[config.mk]
export PLATFORM = ihp-sg13g2
export DESIGN_NAME = shift_unit_pipe
export DESIGN_NICKNAME = d
export VERILOG_FILES = /design/src/rtl/shift_unit_pipe.sv
export SDC_FILE = /design/constraint.sdc
export NUM_CORES = 1
export LEC_CHECK = 0
export BUFFER_PORTS_ARGS = -buffer_cell sg13g2_buf_2
export CAP_MARGIN = 10
export CORE_ASPECT_RATIO = 1.1
export CORE_MARGIN = 20
export CORE_UTILIZATION = 50
export DETAILED_ROUTE_END_ITERATION = 7
export GPL_TIMING_DRIVEN = 0
export HOLD_SLACK_MARGIN = 0.03
export PLACE_DENSITY = 0.68
export SKIP_LAST_GASP = 1
export SLEW_MARGIN = 25
export SYNTH_ARGS = -nofsm -noshare
export SYNTH_HDL_FRONTEND = slang
export SYNTH_SLANG_ARGS = --single-unit
[constraint.sdc]
create_clock -name clk -period 3.1 [get_ports clk]
set_input_delay 0.62 -clock clk [delete_from_list [all_inputs] [get_ports clk]]
set_output_delay 0.62 -clock clk [all_outputs]
set_load 0.01 [all_outputs]
[src/rtl/shift_unit_pipe.sv]
// Pipelined barrel shifter (SHL/SHR/SAR/ROL/ROR) with a valid/ready handshake on both sides.
// Define SH_FLAGS_EN to add the registered out_zero / out_carry flag outputs.
module shift_unit_pipe #(
    parameter int WIDTH  = 32,
    parameter int STAGES = 2
) (
    input  logic                   clk,
    input  logic                   rst,
    input  logic                   in_valid,
    output logic                   in_ready,
    input  logic [2:0]             in_op,
    input  logic [$clog2(WIDTH):0] in_n,
    input  logic [WIDTH-1:0]       in_data,
    output logic                   out_valid,
    input  logic                   out_ready,
    output logic [WIDTH-1:0]       out_data
`ifdef SH_FLAGS_EN
    ,
    output logic                   out_zero,
    output logic                   out_carry
`endif
);

    localparam int LG        = $clog2(WIDTH);
    localparam int NW        = LG + 1;
    localparam int LEVELS    = LG + 1;
    localparam int PER_STAGE = (LEVELS + STAGES - 1) / STAGES;

    localparam logic [2:0] OP_SHL = 3'd0;
    localparam logic [2:0] OP_SHR = 3'd1;
    localparam logic [2:0] OP_SAR = 3'd2;
    localparam logic [2:0] OP_ROL = 3'd3;
    localparam logic [2:0] OP_ROR = 3'd4;

    typedef logic [WIDTH-1:0] word_t;

    // Level lvl shifts by 2**lvl; the top level (lvl == LG) is the full-width step,
    // which clears SHL/SHR, sign-fills SAR and is an identity for rotates.
    function automatic word_t level_data(input logic [2:0] op, input word_t v, input int lvl);
        word_t r;
        int    amt;
        amt = 1 << lvl;
        r   = v;
        case (op)
            OP_SHL:  r = v << amt;
            OP_SHR:  r = v >> amt;
            OP_SAR:  r = word_t'($signed(v) >>> amt);
            OP_ROL:  r = (v << amt) | (v >> (WIDTH - amt));
            OP_ROR:  r = (v >> amt) | (v << (WIDTH - amt));
            default: r = v;
        endcase
        return r;
    endfunction

`ifdef SH_FLAGS_EN
    function automatic logic level_carry(input logic [2:0] op, input word_t v, input int lvl,
                                         input logic c_in);
        logic c;
        int   amt;
        amt = 1 << lvl;
        c   = c_in;
        case (op)
            OP_SHL:         c = |(v & (word_t'(1) << (WIDTH - amt)));
            OP_SHR, OP_SAR: c = |(v & (word_t'(1) << (amt - 1)));
            default:        c = c_in;
        endcase
        return c;
    endfunction
`endif

    logic advance;

    assign advance  = !out_valid || out_ready;
    assign in_ready = advance;

    for (genvar s = 0; s < STAGES; s++) begin : g_stage
        logic            valid_d, valid_q;
        logic [2:0]      op_d;
        logic [NW-1:0]   n_d;
        word_t           data_in, data_d, data_q;
`ifdef SH_FLAGS_EN
        logic            carry_in, carry_d, carry_q;
`endif

        if (s == 0) begin : g_src
            assign valid_d = in_valid;
            assign op_d    = in_op;
            assign n_d     = in_n;
            assign data_in = in_data;
`ifdef SH_FLAGS_EN
            assign carry_in = 1'b0;
`endif
        end else begin : g_src
            assign valid_d = g_stage[s-1].valid_q;
            assign op_d    = g_stage[s-1].g_fwd.op_q;
            assign n_d     = g_stage[s-1].g_fwd.n_q;
            assign data_in = g_stage[s-1].data_q;
`ifdef SH_FLAGS_EN
            assign carry_in = g_stage[s-1].carry_q;
`endif
        end

        always_comb begin
            data_d = data_in;
`ifdef SH_FLAGS_EN
            carry_d = carry_in;
`endif
            for (int l = s * PER_STAGE; l < (s + 1) * PER_STAGE; l++) begin
                if (l < LEVELS && (n_d & (NW'(1) << l)) != '0) begin
`ifdef SH_FLAGS_EN
                    carry_d = level_carry(op_d, data_d, l, carry_d);
`endif
                    data_d = level_data(op_d, data_d, l);
                end
            end
`ifdef SH_FLAGS_EN
            // Rotate carry is the bit that wrapped last, i.e. the end bit of the final result.
            if (s == STAGES - 1 && n_d != '0) begin
                if (op_d == OP_ROL) begin
                    carry_d = data_d[0];
                end else if (op_d == OP_ROR) begin
                    carry_d = data_d[WIDTH-1];
                end
            end
`endif
        end

        always_ff @(posedge clk) begin
            if (rst) begin
                valid_q <= 1'b0;
                data_q  <= '0;
`ifdef SH_FLAGS_EN
                carry_q <= 1'b0;
`endif
            end else if (advance) begin
                valid_q <= valid_d;
                data_q  <= data_d;
`ifdef SH_FLAGS_EN
                carry_q <= carry_d;
`endif
            end
        end

        if (s < STAGES - 1) begin : g_fwd
            logic [2:0]    op_q;
            logic [NW-1:0] n_q;

            always_ff @(posedge clk) begin
                if (rst) begin
                    op_q <= '0;
                    n_q  <= '0;
                end else if (advance) begin
                    op_q <= op_d;
                    n_q  <= n_d;
                end
            end
        end
    end

    assign out_valid = g_stage[STAGES-1].valid_q;
    assign out_data  = g_stage[STAGES-1].data_q;

`ifdef SH_FLAGS_EN
    logic zero_d, zero_q;

    assign zero_d = (g_stage[STAGES-1].data_d == '0);

    always_ff @(posedge clk) begin
        if (rst) begin
            zero_q <= 1'b0;
        end else if (advance) begin
            zero_q <= zero_d;
        end
    end

    assign out_zero  = zero_q;
    assign out_carry = g_stage[STAGES-1].carry_q;
`endif

endmodule

[ihp-sg13g2_excerpts/config.mk]
# Some lines of ihp-sg13g2/config.mk
# The design's config.mk overrides what is set with ?=.
export DONT_USE_CELLS += \
sg13g2_lgcp_1 \
sg13g2_sighold \
sg13g2_slgcp_1 \
sg13g2_dfrbp_2
export IO_PLACER_V ?= Metal2
export IO_PLACER_H ?= Metal3
export MIN_ROUTING_LAYER    ?= Metal2
export MAX_ROUTING_LAYER    ?= Metal5
[ihp-sg13g2_excerpts/tech.lef]
# Some lines of ihp-sg13g2/lef/sg13g2_tech.lef
LAYER Metal1
  TYPE ROUTING ;
  DIRECTION HORIZONTAL ;
  PITCH 0.42 ;
  WIDTH 0.16 ;
END Metal1
LAYER Metal2
  TYPE ROUTING ;
  DIRECTION VERTICAL ;
  PITCH 0.48 ;
  WIDTH 0.20 ;
END Metal2
LAYER Metal3
  TYPE ROUTING ;
  DIRECTION HORIZONTAL ;
  PITCH 0.42 ;
  WIDTH 0.20 ;
END Metal3
LAYER Metal4
  TYPE ROUTING ;
  DIRECTION VERTICAL ;
  PITCH 0.48 ;
  WIDTH 0.20 ;
END Metal4
LAYER Metal5
  TYPE ROUTING ;
  DIRECTION HORIZONTAL ;
  PITCH 0.42 ;
  WIDTH 0.20 ;
END Metal5
# Some lines of ihp-sg13g2/lef/sg13g2_stdcell.lef
SITE CoreSite
  CLASS CORE ;
  SIZE 0.48 BY 3.78 ;
END CoreSite
[ihp-sg13g2_excerpts/setRC.tcl]
# Some lines of ihp-sg13g2/setRC.tcl
# kohm/um and pF/um, for estimates until the routed wires are extracted.
set_layer_rc -layer Metal2 -resistance 2.53519E-03 -capacitance 1.69121E-04
set_layer_rc -layer Metal3 -resistance 1.54329E-03 -capacitance 1.82832E-04
set_layer_rc -layer Metal4 -resistance 6.31424E-04 -capacitance 1.66454E-04
set_layer_rc -layer Metal5 -resistance 6.84051E-04 -capacitance 8.57431E-05
set_wire_rc -signal -resistance 2.07259E-03 -capacitance 1.73072E-04
set_wire_rc -clock -resistance 2.48603E-03 -capacitance 1.44812E-04
[ihp-sg13g2_excerpts/cells.lib]
/* Parts of the Liberty data used for synthesis and timing (excerpt, values as in the source).
   Cells: for some kinds of gate, the type with the most total area after synthesis (run 1). Some
   cells of the worst setup path after layout (run 1) are included. Delay tables are given for some
   arcs of that path. Where several tables fit an arc's edges, the slowest sets its delay; tables
   that set no delay on this path are left out. The other tables are samples, cut to their first
   index points. Everything else is left out. */
/* ihp-sg13g2/lib/sg13g2_stdcell_typ_1p20V_25C.lib */
library (sg13g2_stdcell_typ_1p20V_25C) {
  delay_model : table_lookup;
  capacitive_load_unit (1,pf);
  leakage_power_unit : "1pW";
  time_unit : "1ns";
  voltage_unit : "1V";
  nom_temperature : 25;
  nom_voltage : 1.2;
  operating_conditions (sg13g2_stdcell_typ_1p20V_25C) {
    process : 1;
    temperature : 25;
    voltage : 1.2;
  }
  power_lut_template (POWER_7x7ds1) {
    variable_1 : input_transition_time;
    variable_2 : total_output_net_capacitance;
  }
  lu_table_template (TIMING_DELAY_7x7ds1) {
    variable_1 : input_net_transition;
    variable_2 : total_output_net_capacitance;
  }
  power_lut_template (passive_POWER_7x1ds1) {
    variable_1 : input_transition_time;
  }
  cell (sg13g2_a221oi_1) {
    area : 14.5152;
    cell_leakage_power : 157.856;
    pin (Y) {
      direction : "output";
      function : "!((A1*A2)+(B1*B2)+C1)";
    }
    pin (A1) {
      direction : "input";
      capacitance : 0.00296655;
    }
    pin (A2) {
      direction : "input";
      capacitance : 0.00300247;
    }
    pin (B1) {
      direction : "input";
      capacitance : 0.00292453;
    }
    pin (B2) {
      direction : "input";
      capacitance : 0.00302059;
    }
    pin (C1) {
      direction : "input";
      capacitance : 0.0028559;
    }
  }
  cell (sg13g2_a22oi_1) {
    area : 10.8486;
    pin (Y) {
      direction : "output";
      function : "!((A1*A2)+(B1*B2))";
      timing () {
        related_pin : "A2";
        timing_sense : negative_unate;
        timing_type : combinational;
        when : "(A1 * B1)";
        cell_fall (TIMING_DELAY_7x7ds1) {
          index_1 ("0.0186, 0.0966, 0.174, 0.3294, 0.6408, 1.263, 2.5074");
          index_2 ("0.001, 0.0234, 0.039, 0.0648, 0.108, 0.18, 0.3");
          values ( \
            "0.0483823, 0.143352, 0.207556, 0.313234, 0.489833, 0.783476, 1.27286", \
            "0.0785711, 0.180684, 0.24529, 0.35105, 0.527692, 0.821877, 1.31111", \
            "0.0991092, 0.213344, 0.280313, 0.387183, 0.563914, 0.857796, 1.34772", \
            "0.128457, 0.267354, 0.341973, 0.455268, 0.635353, 0.929886, 1.41931", \
            "0.169431, 0.35269, 0.443231, 0.572798, 0.768603, 1.07312, 1.56514", \
            "0.22376, 0.479604, 0.596449, 0.759849, 0.99071, 1.33081, 1.84813", \
            "0.296955, 0.653392, 0.818748, 1.03711, 1.3335, 1.7479, 2.33821" \
          );
        }
      }
    }
    pin (A1) {
      direction : "input";
      capacitance : 0.00310361;
    }
    pin (A2) {
      direction : "input";
      capacitance : 0.00309569;
    }
    pin (B1) {
      direction : "input";
      capacitance : 0.00303787;
    }
    pin (B2) {
      direction : "input";
      capacitance : 0.00301539;
    }
  }
  cell (sg13g2_buf_1) {
    area : 7.2576;
    pin (X) {
      direction : "output";
      function : "A";
      timing () {
        related_pin : "A";
        timing_sense : positive_unate;
        timing_type : combinational;
        cell_rise (TIMING_DELAY_7x7ds1) {
          index_1 ("0.0186, 0.0966, 0.174, 0.3294, 0.6408, 1.263, 2.5074");
          index_2 ("0.001, 0.0234, 0.039, 0.0648, 0.108, 0.18, 0.3");
          values ( \
            "0.0497009, 0.115315, 0.158891, 0.230819, 0.350969, 0.551218, 0.884669", \
            "0.0829743, 0.149228, 0.192875, 0.26469, 0.385024, 0.585176, 0.91895", \
            "0.103788, 0.170779, 0.214343, 0.286279, 0.406452, 0.606907, 0.940268", \
            "0.132908, 0.202704, 0.246186, 0.317797, 0.437829, 0.63809, 0.971759", \
            "0.172056, 0.249008, 0.292117, 0.363637, 0.483223, 0.683356, 1.01661", \
            "0.224761, 0.315172, 0.358203, 0.429152, 0.5489, 0.747993, 1.08054", \
            "0.295565, 0.406667, 0.45348, 0.525325, 0.64542, 0.845755, 1.1786" \
          );
        }
      }
    }
    pin (A) {
      direction : "input";
      capacitance : 0.00226339;
    }
  }
  cell (sg13g2_dfrbpq_1) {
    area : 48.9888;
    cell_leakage_power : 510.516;
    pin (Q) {
      direction : "output";
      function : "IQ";
    }
    pin (CLK) {
      direction : "input";
      capacitance : 0.00276968;
      internal_power () {
        rise_power (passive_POWER_7x1ds1) {
          index_1 ("0.0186, 0.0966, 0.174");
          values ( \
            "0.0110468, 0.0106605, 0.0106869" \
          );
        }
      }
    }
    pin (D) {
      direction : "input";
      capacitance : 0.00141962;
    }
    pin (RESET_B) {
      direction : "input";
      capacitance : 0.00508666;
    }
    ff (IQ,IQN) {
      clear : "RESET_B'";
      clocked_on : "CLK";
      next_state : "D";
    }
  }
  cell (sg13g2_mux2_1) {
    area : 18.144;
    cell_leakage_power : 246.339;
    pin (X) {
      direction : "output";
      function : "(!S*A0)+(S*A1)";
    }
    pin (A0) {
      direction : "input";
      capacitance : 0.00278055;
    }
    pin (A1) {
      direction : "input";
      capacitance : 0.00288461;
    }
    pin (S) {
      direction : "input";
      capacitance : 0.00505031;
    }
  }
  cell (sg13g2_nand2_1) {
    area : 7.2576;
    cell_leakage_power : 81.2456;
    pin (Y) {
      direction : "output";
      function : "!(A*B)";
    }
    pin (A) {
      direction : "input";
      capacitance : 0.00288593;
    }
    pin (B) {
      direction : "input";
      capacitance : 0.00297812;
    }
  }
  cell (sg13g2_o21ai_1) {
    area : 9.072;
    cell_leakage_power : 126.64;
    pin (Y) {
      direction : "output";
      function : "!((A1+A2)*B1)";
      timing () {
        related_pin : "A2";
        timing_sense : negative_unate;
        timing_type : combinational;
        cell_rise (TIMING_DELAY_7x7ds1) {
          index_1 ("0.0186, 0.0966, 0.174, 0.3294, 0.6408, 1.263, 2.5074");
          index_2 ("0.001, 0.0234, 0.039, 0.0648, 0.108, 0.18, 0.3");
          values ( \
            "0.0584838, 0.216364, 0.323736, 0.501108, 0.797254, 1.29094, 2.11355", \
            "0.0878974, 0.251992, 0.359716, 0.537206, 0.834034, 1.32767, 2.1505", \
            "0.108542, 0.286795, 0.394957, 0.572486, 0.869307, 1.3633, 2.186", \
            "0.138326, 0.351492, 0.466028, 0.646014, 0.942668, 1.43697, 2.25916", \
            "0.182284, 0.454787, 0.590403, 0.787454, 1.09313, 1.58775, 2.4096", \
            "0.246029, 0.602823, 0.773941, 1.01491, 1.36082, 1.8818, 2.7062", \
            "0.341258, 0.812032, 1.03885, 1.34698, 1.78162, 2.39048, 3.28783" \
          );
        }
      }
      internal_power () {
        related_pin : "B1";
        rise_power (POWER_7x7ds1) {
          index_1 ("0.0186, 0.0966, 0.174");
          index_2 ("0.001, 0.0234, 0.039");
          values ( \
            "0.00172614, 0.00224959, 0.00224182", \
            "0.00156982, 0.00200902, 0.00204874", \
            "0.00172095, 0.00186158, 0.00200056" \
          );
        }
      }
    }
    pin (A1) {
      direction : "input";
      capacitance : 0.00337155;
    }
    pin (A2) {
      direction : "input";
      capacitance : 0.0033406;
    }
    pin (B1) {
      direction : "input";
      capacitance : 0.00320963;
    }
  }
}
-- The excerpt's cells in the synthesized netlist (run 1)
- cells by type (cell type ; number ; area (µm²)):
    dfrbpq_1 ; 72 ; 3527.2
    o21ai_1 ; 219 ; 1986.8
    a221oi_1 ; 125 ; 1814.4
    mux2_1 ; 57 ; 1034.2
    nand2_1 ; 139 ; 1008.8
    buf_1 ; 121 ; 878.2
    a22oi_1 ; 53 ; 575.0
    types not in the excerpt (29) ; 689 ; 6640.7
    total ; 1475 ; 17465.2

-- Cell delays on the worst setup path of the routed design (run 1)
With extracted wires. A load is pins plus wire; the timer also models wire resistance, so a delay can differ from the table's value at that load.
- kind: in2reg
- input arrival: 0.6200 ns
- arcs (cell type ; arc ; edges ; input wire delay (ns) ; input slew (ns) ; fanout ; output load (pF) ; arc delay (ns)):
    buf_2 ; A -> X ; rise -> rise ; 0.0000 ; 0.0001 ; 3 ; 0.0197 ; 0.0756
    buf_8 ; A -> X ; rise -> rise ; 0.0002 ; 0.0494 ; 3 ; 0.0179 ; 0.0774
    buf_1 ; A -> X ; rise -> rise ; 0.0002 ; 0.0236 ; 8 ; 0.0551 ; 0.2053
    buf_8 ; A -> X ; rise -> rise ; 0.0008 ; 0.2287 ; 3 ; 0.0313 ; 0.1432
    buf_1 ; A -> X ; rise -> rise ; 0.0001 ; 0.0377 ; 8 ; 0.0630 ; 0.2329
    buf_4 ; A -> X ; rise -> rise ; 0.0027 ; 0.2607 ; 3 ; 0.0192 ; 0.1827
    buf_1 ; A -> X ; rise -> rise ; 0.0002 ; 0.0462 ; 8 ; 0.0650 ; 0.2428
    buf_4 ; A -> X ; rise -> rise ; 0.0007 ; 0.2685 ; 3 ; 0.0212 ; 0.1868
    buf_1 ; A -> X ; rise -> rise ; 0.0001 ; 0.0481 ; 8 ; 0.0598 ; 0.2280
    a22oi_1 ; A1 -> Y ; rise -> fall ; 0.0021 ; 0.2478 ; 1 ; 0.0042 ; 0.1294
    o21ai_1 ; A2 -> Y ; fall -> rise ; 0.0000 ; 0.0904 ; 1 ; 0.0062 ; 0.1239
    a221oi_1 ; B2 -> Y ; rise -> fall ; 0.0001 ; 0.1070 ; 1 ; 0.0099 ; 0.1238
    a21oi_1 ; A2 -> Y ; fall -> rise ; 0.0001 ; 0.1301 ; 3 ; 0.0304 ; 0.2722
    a22oi_1 ; A2 -> Y ; rise -> fall ; 0.0006 ; 0.2715 ; 1 ; 0.0048 ; 0.1396
    a22oi_1 ; B2 -> Y ; fall -> rise ; 0.0000 ; 0.0841 ; 1 ; 0.0035 ; 0.0875
- arrival: 3.0794 ns
- required time: 3.2608 ns
- path slack: 0.1814 ns

==> impl_metrics.json, run 1 <==
{
  "critPathCaptureType": "flop",
  "grt_pass1_wl_um": 97500,
  "finalInstanceArea_mm2": 0.0202,
  "hold_class": "reg -> reg",
  "io_pins": 79,
  "clock_skew_ns": 0.0115,
  "rr_worst_depth": 14,
  "drive_above_1_share_pct": 9.23,
  "cap_violations": 0,
  "finalSetupViolCount": 0,
  "initial_core_util_pct": 51.0,
  "fp.dieArea_mm2": 0.0515,
  "cp_slowest_cell": "a21oi_1",
  "whs_endpoint": "out_valid",
  "slew_viol_final": 0,
  "yosys.area.top_type": "dfrbpq_1",
  "cts_setup_buffers": 0,
  "hold_depth": 2,
  "totalWireLength_um": 68000,
  "antenna_found_initial": 0,
  "synth_top_cell_area_share_pct": 20.2,
  "tap_cells": 0,
  "seqPwrFrac_pct": 37.9,
  "placed_cell_area_mm2": 0.0194,
  "postRouteAntennaNets": 0,
  "grt_max_degree": 17,
  "clockPowerShare_pct": 30.2,
  "post_drt_wl_per_cell_um": 38.7,
  "critPathKind": "in -> reg",
  "layout_common_cells": "buf_1 (260), o21ai_1 (219), a21oi_1 (141), nand2_1 (139), a221oi_1 (125)",
  "hold_buffers": 0,
  "firstDrtPassIters": 5,
  "htree_levels": 4,
  "placement.io_buffers": 46,
  "clk_latency_ns": 0.30,
  "crit_top_cell": "buf_1",
  "ys_warn_count": 1,
  "p_switching_uw": 1130,
  "cts_sinks": 72,
  "die_x_um": 218,
  "startpoint": "in_op[2]",
  "start_kind": "input port",
  "cts_tree": "built",
  "fin_util_pct": 59.0,
  "combPwrFrac_pct": 32.0,
  "path_cells": "buf_2, buf_8, buf_1, buf_8, buf_1, buf_4, buf_1, buf_4, buf_1, a22oi_1, o21ai_1, a221oi_1, a21oi_1, a22oi_1, a22oi_1",
  "finalCritPeriodShare_pct": 94.1,
  "dr_wl_metal4_um": 17100,
  "syn_inst": 1475,
  "clk_pin_slew_ns": 0.03,
  "min-delay-start": "g_stage[0].valid_q",
  "reg2reg_to": "out_data[12]",
  "wl_metal2_um": 25800,
  "rows": 51,
  "slowest_delay_ns": 0.27,
  "leakage_uw": 0.961,
  "cts_resized": 0,
  "rsz0062_at_grt": "false",
  "synth_cell_types": 36,
  "grt_overflow": 0,
  "switching_share_pct": 30.5,
  "ys_ff_latch": 72,
  "cts.root.buffer_cell": "buf_8",
  "fp.dieH_um": 236,
  "dpl.hpwl_um": 56900,
  "track_usage_pct": 17.3,
  "worst_ir_drop_vdd_mv": 3.89,
  "coreArea_mm2": 0.0342,
  "worstReg2RegStart": "g_stage[0].g_fwd.op_q[0]",
  "place.gp.congestion": 0.596,
  "cts_inserted_buffers": 17,
  "ff2ff_setup_slack_ns": 0.71,
  "drtIter0Drc": 1527,
  "synth_area_leaders": "dfrbpq_1 (20%), o21ai_1 (11%), a221oi_1 (10%)",
  "nNetsFinal": 1795,
  "layout_commonest_cell": "buf_1",
  "drv_fanout": 1,
  "cp.required_ns": 3.26,
  "power_per_cell_area_mw_per_mm2": 183,
  "max_clock_freq_mhz": 343,
  "relSlewSlack_pct": 83.2,
  "tightest_slew_ns": 0.422,
  "area_delta_synth_final_pct": 15.7,
  "multi_input_area_mm2": 0.0116,
  "setup_tns_ns": 0,
  "violations": "max-fanout violations",
  "grt_pass1_vias": 12600,
  "syn-cell-area_mm2": 0.0175,
  "arrival_ns": 3.08,
  "avgSynthCellArea_um2": 11.8,
  "hold_viol": 0,
  "cts_buffer_depth": 2,
  "period_minus_slack_ns": 2.92,
  "cellInternalPower_uw": 2570,
  "yosysSeqAreaShare_pct": 20.2,
  "antenna_cells": 0,
  "drc": 0,
  "area.sequential_mm2": 0.00353,
  "critPathMaxFanout": 8,
  "via_per_inst": 7.67,
  "vias": 13500,
  "wl_metal3_um": 24500,
  "status": "complete, but fails checks",
  "nFillCells": 2051
}
==> power by group through the flow <==
stage               Combinational (uW)  Sequential [uW]  Clock, uW
floorplan                          720             1410          0
global placement                  1050             1410          0
detailed placement                1130             1410          0
CTS                               1140             1400       1130
global route                      1260             1410       1170
finish                            1180             1400       1120
==> sequential cells by signal, summed over array words and instances (netlist names) <==
signal,cells
g_stage.data_q,32
g_stage.g_fwd.n_q,3
g_stage.g_fwd.op_q,3
g_stage.valid_q,1
out_data,32
out_valid,1
==> critical path, delay by kind of cell <==
kind,cells,cell delay [ns]
buffers and inverters,9,1.58
AO/OA/AOI/OAI,6,0.87
==> worst max-delay path by stage <==
| stage | to |
|---|---|
| global route | g_stage[0].data_q[21] |
| finish | g_stage[0].data_q[21] |
| CTS | g_stage[0].data_q[21] |
| global placement | g_stage[0].data_q[10] |
| detailed placement | g_stage[0].data_q[0] |
| floorplan | in_ready |
==> cells in the mapped netlist (all sizes together) <==
master / instances
nor2b: 24
nand3b: 11
and3: 5
a221oi: 125
or2: 18
a22oi: 53
nor2: 100
nor3: 34
mux2: 57
o21ai: 219
nand3: 54
xnor2: 3
a21oi: 141
xor2: 3
inv: 53
nor4: 1
and4: 2
a21o: 49
nand2: 140
buf: 209
or3: 5
tiehi: 1
nand2b: 24
and2: 62
nand4: 10
dfrbpq: 72
==> final cells by class <==
cell class	instances	area share (%)
Sequential cell	72	17.5
Timing Repair Buffer	185	7.06
Tie cell	72	2.59
Buffer	209	10.3
Multi-Input combinational cell	1140	57.2
Clock buffer	17	3.71
Inverter	53	1.44
Clock inverter	8	0.216
==> kinds of logic after synthesis <==
| group | after synthesis | share of synthesized area (%) |
|---|---|---|
| AO/OA/AOI/OAI | 587 | 35.9 |
| XOR/XNOR | 6 | 0.499 |
| buffers and inverters | 262 | 13.6 |
| flip-flops | 72 | 20.2 |
| multiplexers | 57 | 5.92 |
| other | 1 | 0.0416 |
| AND/OR/NAND/NOR | 490 | 23.8 |
==> routing by layer <==
metal	share of wire (%)	GRT usage, %	up-vias
Metal1	-	-	5853
Metal2	38	40.8	6147
Metal3	36	21.8	1356
Metal4	25	10.1	113
Metal5	0.89	0.128	-
==> stage by stage <==
| step | hold WS, ns | power, uW | setup WS, ns | std cells |
|---|---|---|---|---|
| finish | 0.289 | 3700 | 0.181 | 1756 |
| global route | 0.320 | 3840 | 0.148 | 1756 |
| CTS | 0.290 | 3670 | 0.323 | 1756 |
| detailed placement | 0.283 | 2540 | 0.0175 | 1731 |
| global placement | 0.281 | 2460 | 0.744 | 1592 |
| floorplan | 0.270 | 2130 | 1.32 | 1546 |
No activity file was read; power rests on OpenSTA's default activity.
==> run 2: changes to the inputs <==
--- a/config.mk
+++ b/config.mk
@@ -7,13 +7,15 @@
 export LEC_CHECK = 0
 export BUFFER_PORTS_ARGS = -buffer_cell sg13g2_buf_2
 export CAP_MARGIN = 10
+export CELL_PAD_IN_SITES_DETAIL_PLACEMENT = 2
+export CELL_PAD_IN_SITES_GLOBAL_PLACEMENT = 2
 export CORE_ASPECT_RATIO = 1.1
 export CORE_MARGIN = 20
-export CORE_UTILIZATION = 50
+export CORE_UTILIZATION = 42
 export DETAILED_ROUTE_END_ITERATION = 7
 export GPL_TIMING_DRIVEN = 0
 export HOLD_SLACK_MARGIN = 0.03
-export PLACE_DENSITY = 0.68
+export PLACE_DENSITY = 0.9
 export SKIP_LAST_GASP = 1
 export SLEW_MARGIN = 25
 export SYNTH_ARGS = -nofsm -noshare
==> run 2 against run 1 <==
Against the previous run: the run still ends with max-fanout violations unresolved; die area increased by 16%; hold slack gained 0.016 ns; first-iteration DRC count grew 23%; sequential power hardly changed; clock skew is 0.021 ns higher; final cell count increased by 0.17%; register-to-register slack lost 0.15 ns; routed wire length up 25%; non-clock buffer count grew 3; count of clock-buffer cells in the layout did not move; largest cell class unchanged; largest power group unchanged.
==> impl_metrics.json, run 2 (same netlist as run 1, synthesis figures left out) <==
{
  "critPathMaxFanout": 8,
  "antenna_cells": 0,
  "grt_max_degree": 17,
  "worstReg2RegStart": "g_stage[0].g_fwd.op_q[2]",
  "drtIter0Drc": 1874,
  "cp-endpoint": "g_stage[0].data_q[19]",
  "relSlewSlack_pct": 77.4,
  "clk_latency_ns": 0.32,
  "arrival_ns": 3.16,
  "nNetsFinal": 1798,
  "htree_levels": 4,
  "period_minus_slack_ns": 2.99,
  "via_per_inst": 7.97,
  "hold_viol": 0,
  "max_clock_freq_mhz": 334,
  "antenna_found_initial": 0,
  "placement.io_buffers": 46,
  "hold_class": "reg -> reg",
  "grt_pass1_wl_um": 119000,
  "rr_worst_depth": 13,
  "grt_pass1_vias": 13400,
  "fin_ws_ns": 0.107,
  "slew_viol_final": 0,
  "cp_top_family": "buffers and inverters",
  "cts_tree": "built",
  "cap_violations": 0,
  "worst_ir_drop_vdd_mv": 5.30,
  "crit_top_cell": "buf_1",
  "dpl.hpwl_um": 69300,
  "reg2reg_to": "out_data[1]",
  "cp.depth": 15,
  "critPathCaptureType": "flop",
  "drive_above_1_share_pct": 9.38,
  "finalCritPeriodShare_pct": 96.6,
  "clk_pin_slew_ns": 0.03,
  "slowest_delay_ns": 0.32,
  "rows": 55,
  "postRouteAntennaNets": 0,
  "cts_sinks": 72,
  "hold_ws_ns": 0.305,
  "drv_fanout": 1,
  "cts_inserted_buffers": 17,
  "cp_slowest_cell": "buf_1",
  "place.gp.congestion": 0.594,
  "critPathKind": "in -> reg",
  "fp.dieH_um": 254,
  "area_delta_synth_final_pct": 15.8,
  "hold_buffers": 0,
  "power_per_cell_area_mw_per_mm2": 189,
  "drc": 0,
  "tightest_slew_ns": 0.567,
  "grt_overflow": 0,
  "rsz0062_at_grt": "false",
  "fp.dieArea_mm2": 0.0595,
  "coreArea_mm2": 0.0403,
  "layout_common_cells": "buf_1 (260), o21ai_1 (219), a21oi_1 (141), nand2_1 (139), a221oi_1 (125)",
  "startpoint": "in_op[1]",
  "clock_skew_ns": 0.0323,
  "ff2ff_setup_slack_ns": 0.56,
  "nFillCells": 2868,
  "initial_core_util_pct": 43.3,
  "track_usage_pct": 18.5,
  "cts_buffer_depth": 2,
  "die_x_um": 234,
  "post_drt_wl_per_cell_um": 48.4,
  "path_buf_inv": 9,
  "cp.required_ns": 3.27,
  "io_pins": 79,
  "start_kind": "input port",
  "leakage_uw": 1.30,
  "firstDrtPassIters": 5,
  "status": "complete, but fails checks",
  "violations": "max-fanout violations",
  "cts.root.buffer_cell": "buf_8",
  "layout_commonest_cell": "buf_1",
  "path_cells": "buf_16, buf_1, buf_8, buf_1, buf_8, buf_1, buf_4, buf_1, a22oi_1, a221oi_1, buf_2, o21ai_1, o21ai_1, a21oi_1, o21ai_1",
  "finalSetupViolCount": 0,
  "tap_cells": 0,
  "dp_worst_setup_slack_ns": -0.197,
  "vias": 14000,
  "totalWireLength_um": 85200
}
run 2: how the worst min path moves through the flow:
| stage | start | end | slack [ns] | depth (start not counted) |
|---|---|---|---|---|
| 3_5_place_dp | out_data[1] | out_data[1] | 0.30 | 2 |
| 2_1_floorplan | g_stage[0].valid_q | out_valid | 0.27 | 2 |
| 6_report | out_data[3] | out_data[3] | 0.30 | 2 |
| 5_1_grt | out_data[3] | out_data[3] | 0.32 | 2 |
| 4_1_cts | out_data[3] | out_data[3] | 0.31 | 2 |
| 3_3_place_gp | g_stage[0].valid_q | g_stage[0].valid_q | 0.28 | 2 |
run 2: what timing repair did:
action	in CTS	in global routing
hold endpoints to repair	0	0
endpoints found under the setup margin	0	5
setup buffers	0	3
resized for setup	0	2
run 2: final cells by class:
type | instances | area, um^2 | share of cell area (%)
multi-input combinational | 1140 | 11600 | 57.1
sequential | 72 | 3530 | 17.4
buffer | 209 | 2080 | 10.3
timing repair buffer | 188 | 1450 | 7.18
clock buffer | 17 | 749 | 3.70
tie | 72 | 523 | 2.58
inverter | 53 | 290 | 1.44
clock inverter | 8 | 43.5 | 0.215
run 2: worst reg2reg max path, delay by kind of cell (launching register included):
family | cells | stage delay, ns
buf+inv | 8 | 1.54
flops | 1 | 0.18
compound gates | 5 | 0.67
run 2: metrics by stage:
step / std cells / total power [uW] / TNS [ns] / cell area, um^2 / utilization, %
6_report: 1759 / 3830 / 0 / 20200 / 50.2
2_1_floorplan: 1546 / 2130 / 0 / 18000 / -
3_3_place_gp: 1592 / 2500 / 0 / 18400 / 45.6
3_5_place_dp: 1731 / 2620 / -1.71 / 19400 / 48.1
5_1_grt: 1759 / 3950 / 0 / 20200 / 50.2
4_1_cts: 1756 / 3790 / 0 / 20200 / 50.1
run 2: where the power goes:
group          switching (uW)  total, uW  internal, uW
sequential               30.7       1400          1370
clock                     360       1140           782
combinational             861       1280           422
total                    1250       3830          2580
run 2: routing by layer:
metal | track usage [%] | routed length, um | vias up
Metal4 | 9.29 | 17600 | 57
Metal5 | 0.0874 | 368 | -
Metal2 | 45.5 | 37100 | 6763
Metal3 | 22.8 | 30100 | 1343
Metal1 | - | - | 5861
==> run 3: changes to the inputs <==
--- a/config.mk
+++ b/config.mk
@@ -9,9 +9,10 @@
 export CAP_MARGIN = 10
 export CELL_PAD_IN_SITES_DETAIL_PLACEMENT = 2
 export CELL_PAD_IN_SITES_GLOBAL_PLACEMENT = 2
-export CORE_ASPECT_RATIO = 1.1
+export CORE_ASPECT_RATIO = 0.9
 export CORE_MARGIN = 20
 export CORE_UTILIZATION = 42
+export CTS_CLUSTER_DIAMETER = 120
 export DETAILED_ROUTE_END_ITERATION = 7
 export GPL_TIMING_DRIVEN = 0
 export HOLD_SLACK_MARGIN = 0.03
==> run 3 against run 2 <==
Against the previous run: the run ends with max-fanout violations, negative setup slack unresolved; core utilization shrank 0.31 points; combinational power rose by 4%; global-route usage is 0.76 points higher.
==> impl_metrics.json, run 3 (same netlist as run 1, synthesis figures left out) <==
{
  "tap_cells": 0,
  "switching_share_pct": 34.2,
  "grt_max_degree": 17,
  "period_minus_slack_ns": 3.12,
  "path_cells": "buf_2, buf_8, buf_1, buf_8, buf_1, buf_4, buf_1, buf_4, buf_1, nor3_1, a221oi_1, buf_2, and3_1, nor3_1, nor3_1, o21ai_1",
  "clk_latency_ns": 0.31,
  "antenna_found_initial": 0,
  "finalSetupViolCount": 2,
  "layout_common_cells": "buf_1 (260), o21ai_1 (219), a21oi_1 (141), nand2_1 (139), a221oi_1 (125)",
  "finalCritPeriodShare_pct": 101,
  "clock_skew_ns": 0.00863,
  "cellInternalPower_uw": 2570,
  "crit_top_cell": "buf_1",
  "area_delta_synth_final_pct": 15.8,
  "combPwrFrac_pct": 33.8,
  "nNetsFinal": 1797,
  "cts_inserted_buffers": 17,
  "placement.io_buffers": 46,
  "drive_above_1_share_pct": 9.33,
  "fp.dieArea_mm2": 0.0595,
  "slowest_delay_ns": 0.26,
  "grt_overflow": 0,
  "place.gp.congestion": 0.624,
  "start_kind": "input port",
  "clockPowerShare_pct": 30.2,
  "rows": 50,
  "status": "complete, but fails checks",
  "grt_pass1_vias": 13700,
  "track_usage_pct": 19.3,
  "postRouteAntennaNets": 0,
  "fin_ws_ns": -0.0216,
  "coreArea_mm2": 0.0406,
  "nFillCells": 2902,
  "cts.root.buffer_cell": "buf_8",
  "post_drt_wl_per_cell_um": 50.4,
  "initial_core_util_pct": 43.1,
  "fp.dieH_um": 233,
  "hold_buffers": 0,
  "relSlewSlack_pct": 81.8,
  "grt_pass1_wl_um": 124000,
  "via_per_inst": 8.00,
  "vias": 14100,
  "p_switching_uw": 1340,
  "power_per_cell_area_mw_per_mm2": 194,
  "dpl.hpwl_um": 70300,
  "critPathMaxFanout": 8,
  "cp.required_ns": 3.27,
  "drv_fanout": 1,
  "worst_ir_drop_vdd_mv": 9.91,
  "htree_levels": 4,
  "drc": 0,
  "hold_viol": 0,
  "drtIter0Drc": 1768,
  "cts_tree": "built",
  "slew_viol_final": 0,
  "die_x_um": 255,
  "antenna_cells": 0,
  "io_pins": 79,
  "fin_util_pct": 49.9,
  "cts_sinks": 72,
  "cts_buffer_depth": 2,
  "totalWireLength_um": 88600,
  "cp_slowest_cell": "buf_1",
  "violations": "max-fanout violations, negative setup slack",
  "arrival_ns": 3.30,
  "leakage_uw": 1.32,
  "layout_commonest_cell": "buf_1",
  "critPathCaptureType": "flop",
  "rsz0062_at_grt": "false",
  "hold_class": "reg -> reg",
  "cap_violations": 0,
  "clk_pin_slew_ns": 0.03,
  "firstDrtPassIters": 5,
  "setup_tns_ns": -0.0300,
  "max_clock_freq_mhz": 320,
  "tightest_slew_ns": 0.457,
  "critPathKind": "in -> reg",
  "seqPwrFrac_pct": 35.9
}
[run 3: cell types whose count changed in the layout (fill, tap and decap cells not counted), sizes merged]
cell / delta
buf: -1
[run 3: routing by layer]
layer   track usage, %  wire length, um  part of all wire (%)  vias to the layer above
Metal4            1.37             7120                   8.0                      217
Metal5            1.91             3860                   4.4                        -
Metal2            39.6            34500                    39                     6821
Metal3            34.6            43200                    49                     1188
Metal1               -                -                     -                     5836
[run 3: per-stage QoR]
stage               hold WS [ns]  setup WS, ns  cells  power, uW  area (um^2)
finish                     0.300       -0.0216   1758       3920        20200
floorplan                  0.270          1.32   1546       2130        18000
global route               0.318        0.0328   1758       4010        20200
global placement           0.288         0.591   1592       2510        18400
detailed placement         0.289        -0.255   1731       2630        19400
CTS                        0.295        0.0517   1756       3830        20200
[run 3: final timing paths]
kind              cells after the start                   end                      from  slack [ns]
setup / recovery                     16  g_stage[0].data_q[5]                  in_op[2]       -0.02
hold / removal                        2             out_valid        g_stage[0].valid_q        0.30
setup reg to reg                     13           out_data[8]  g_stage[0].g_fwd.op_q[2]        0.38
hold reg to reg                       2             out_valid        g_stage[0].valid_q        0.30
[run 3: worst max-delay path, delay by kind of cell]
family,cells,cell delay [ns]
AND/OR/NAND/NOR,4,0.59
buffers and inverters,10,1.85
AO/OA/AOI/OAI,2,0.22
[run 3: power groups by stage]
stage               sequential, uW  combinational, uW  clock, uW
CTS                           1410               1250       1180
global placement              1410               1100          0
finish                        1410               1330       1180
global route                  1410               1370       1230
detailed placement            1410               1220          0
floorplan                     1410                720          0
[run 3: what timing repair did]
item / CTS / global route
setup buffers: 0 / 2
resized for setup: 0 / 1
endpoints found under the setup margin: 0 / 5
[run 3: layout make-up]
cell class,count,area [um^2],area share (%)
clock buffers,17,749,3.71
repair buffers,187,1440,7.14
flip-flops and latches,72,3530,17.4
tie cells,72,523,2.58
inverters,53,290,1.44
plain buffers,209,2080,10.3
multi-input cells,1140,11600,57.2
clock inverters,8,43.5,0.215
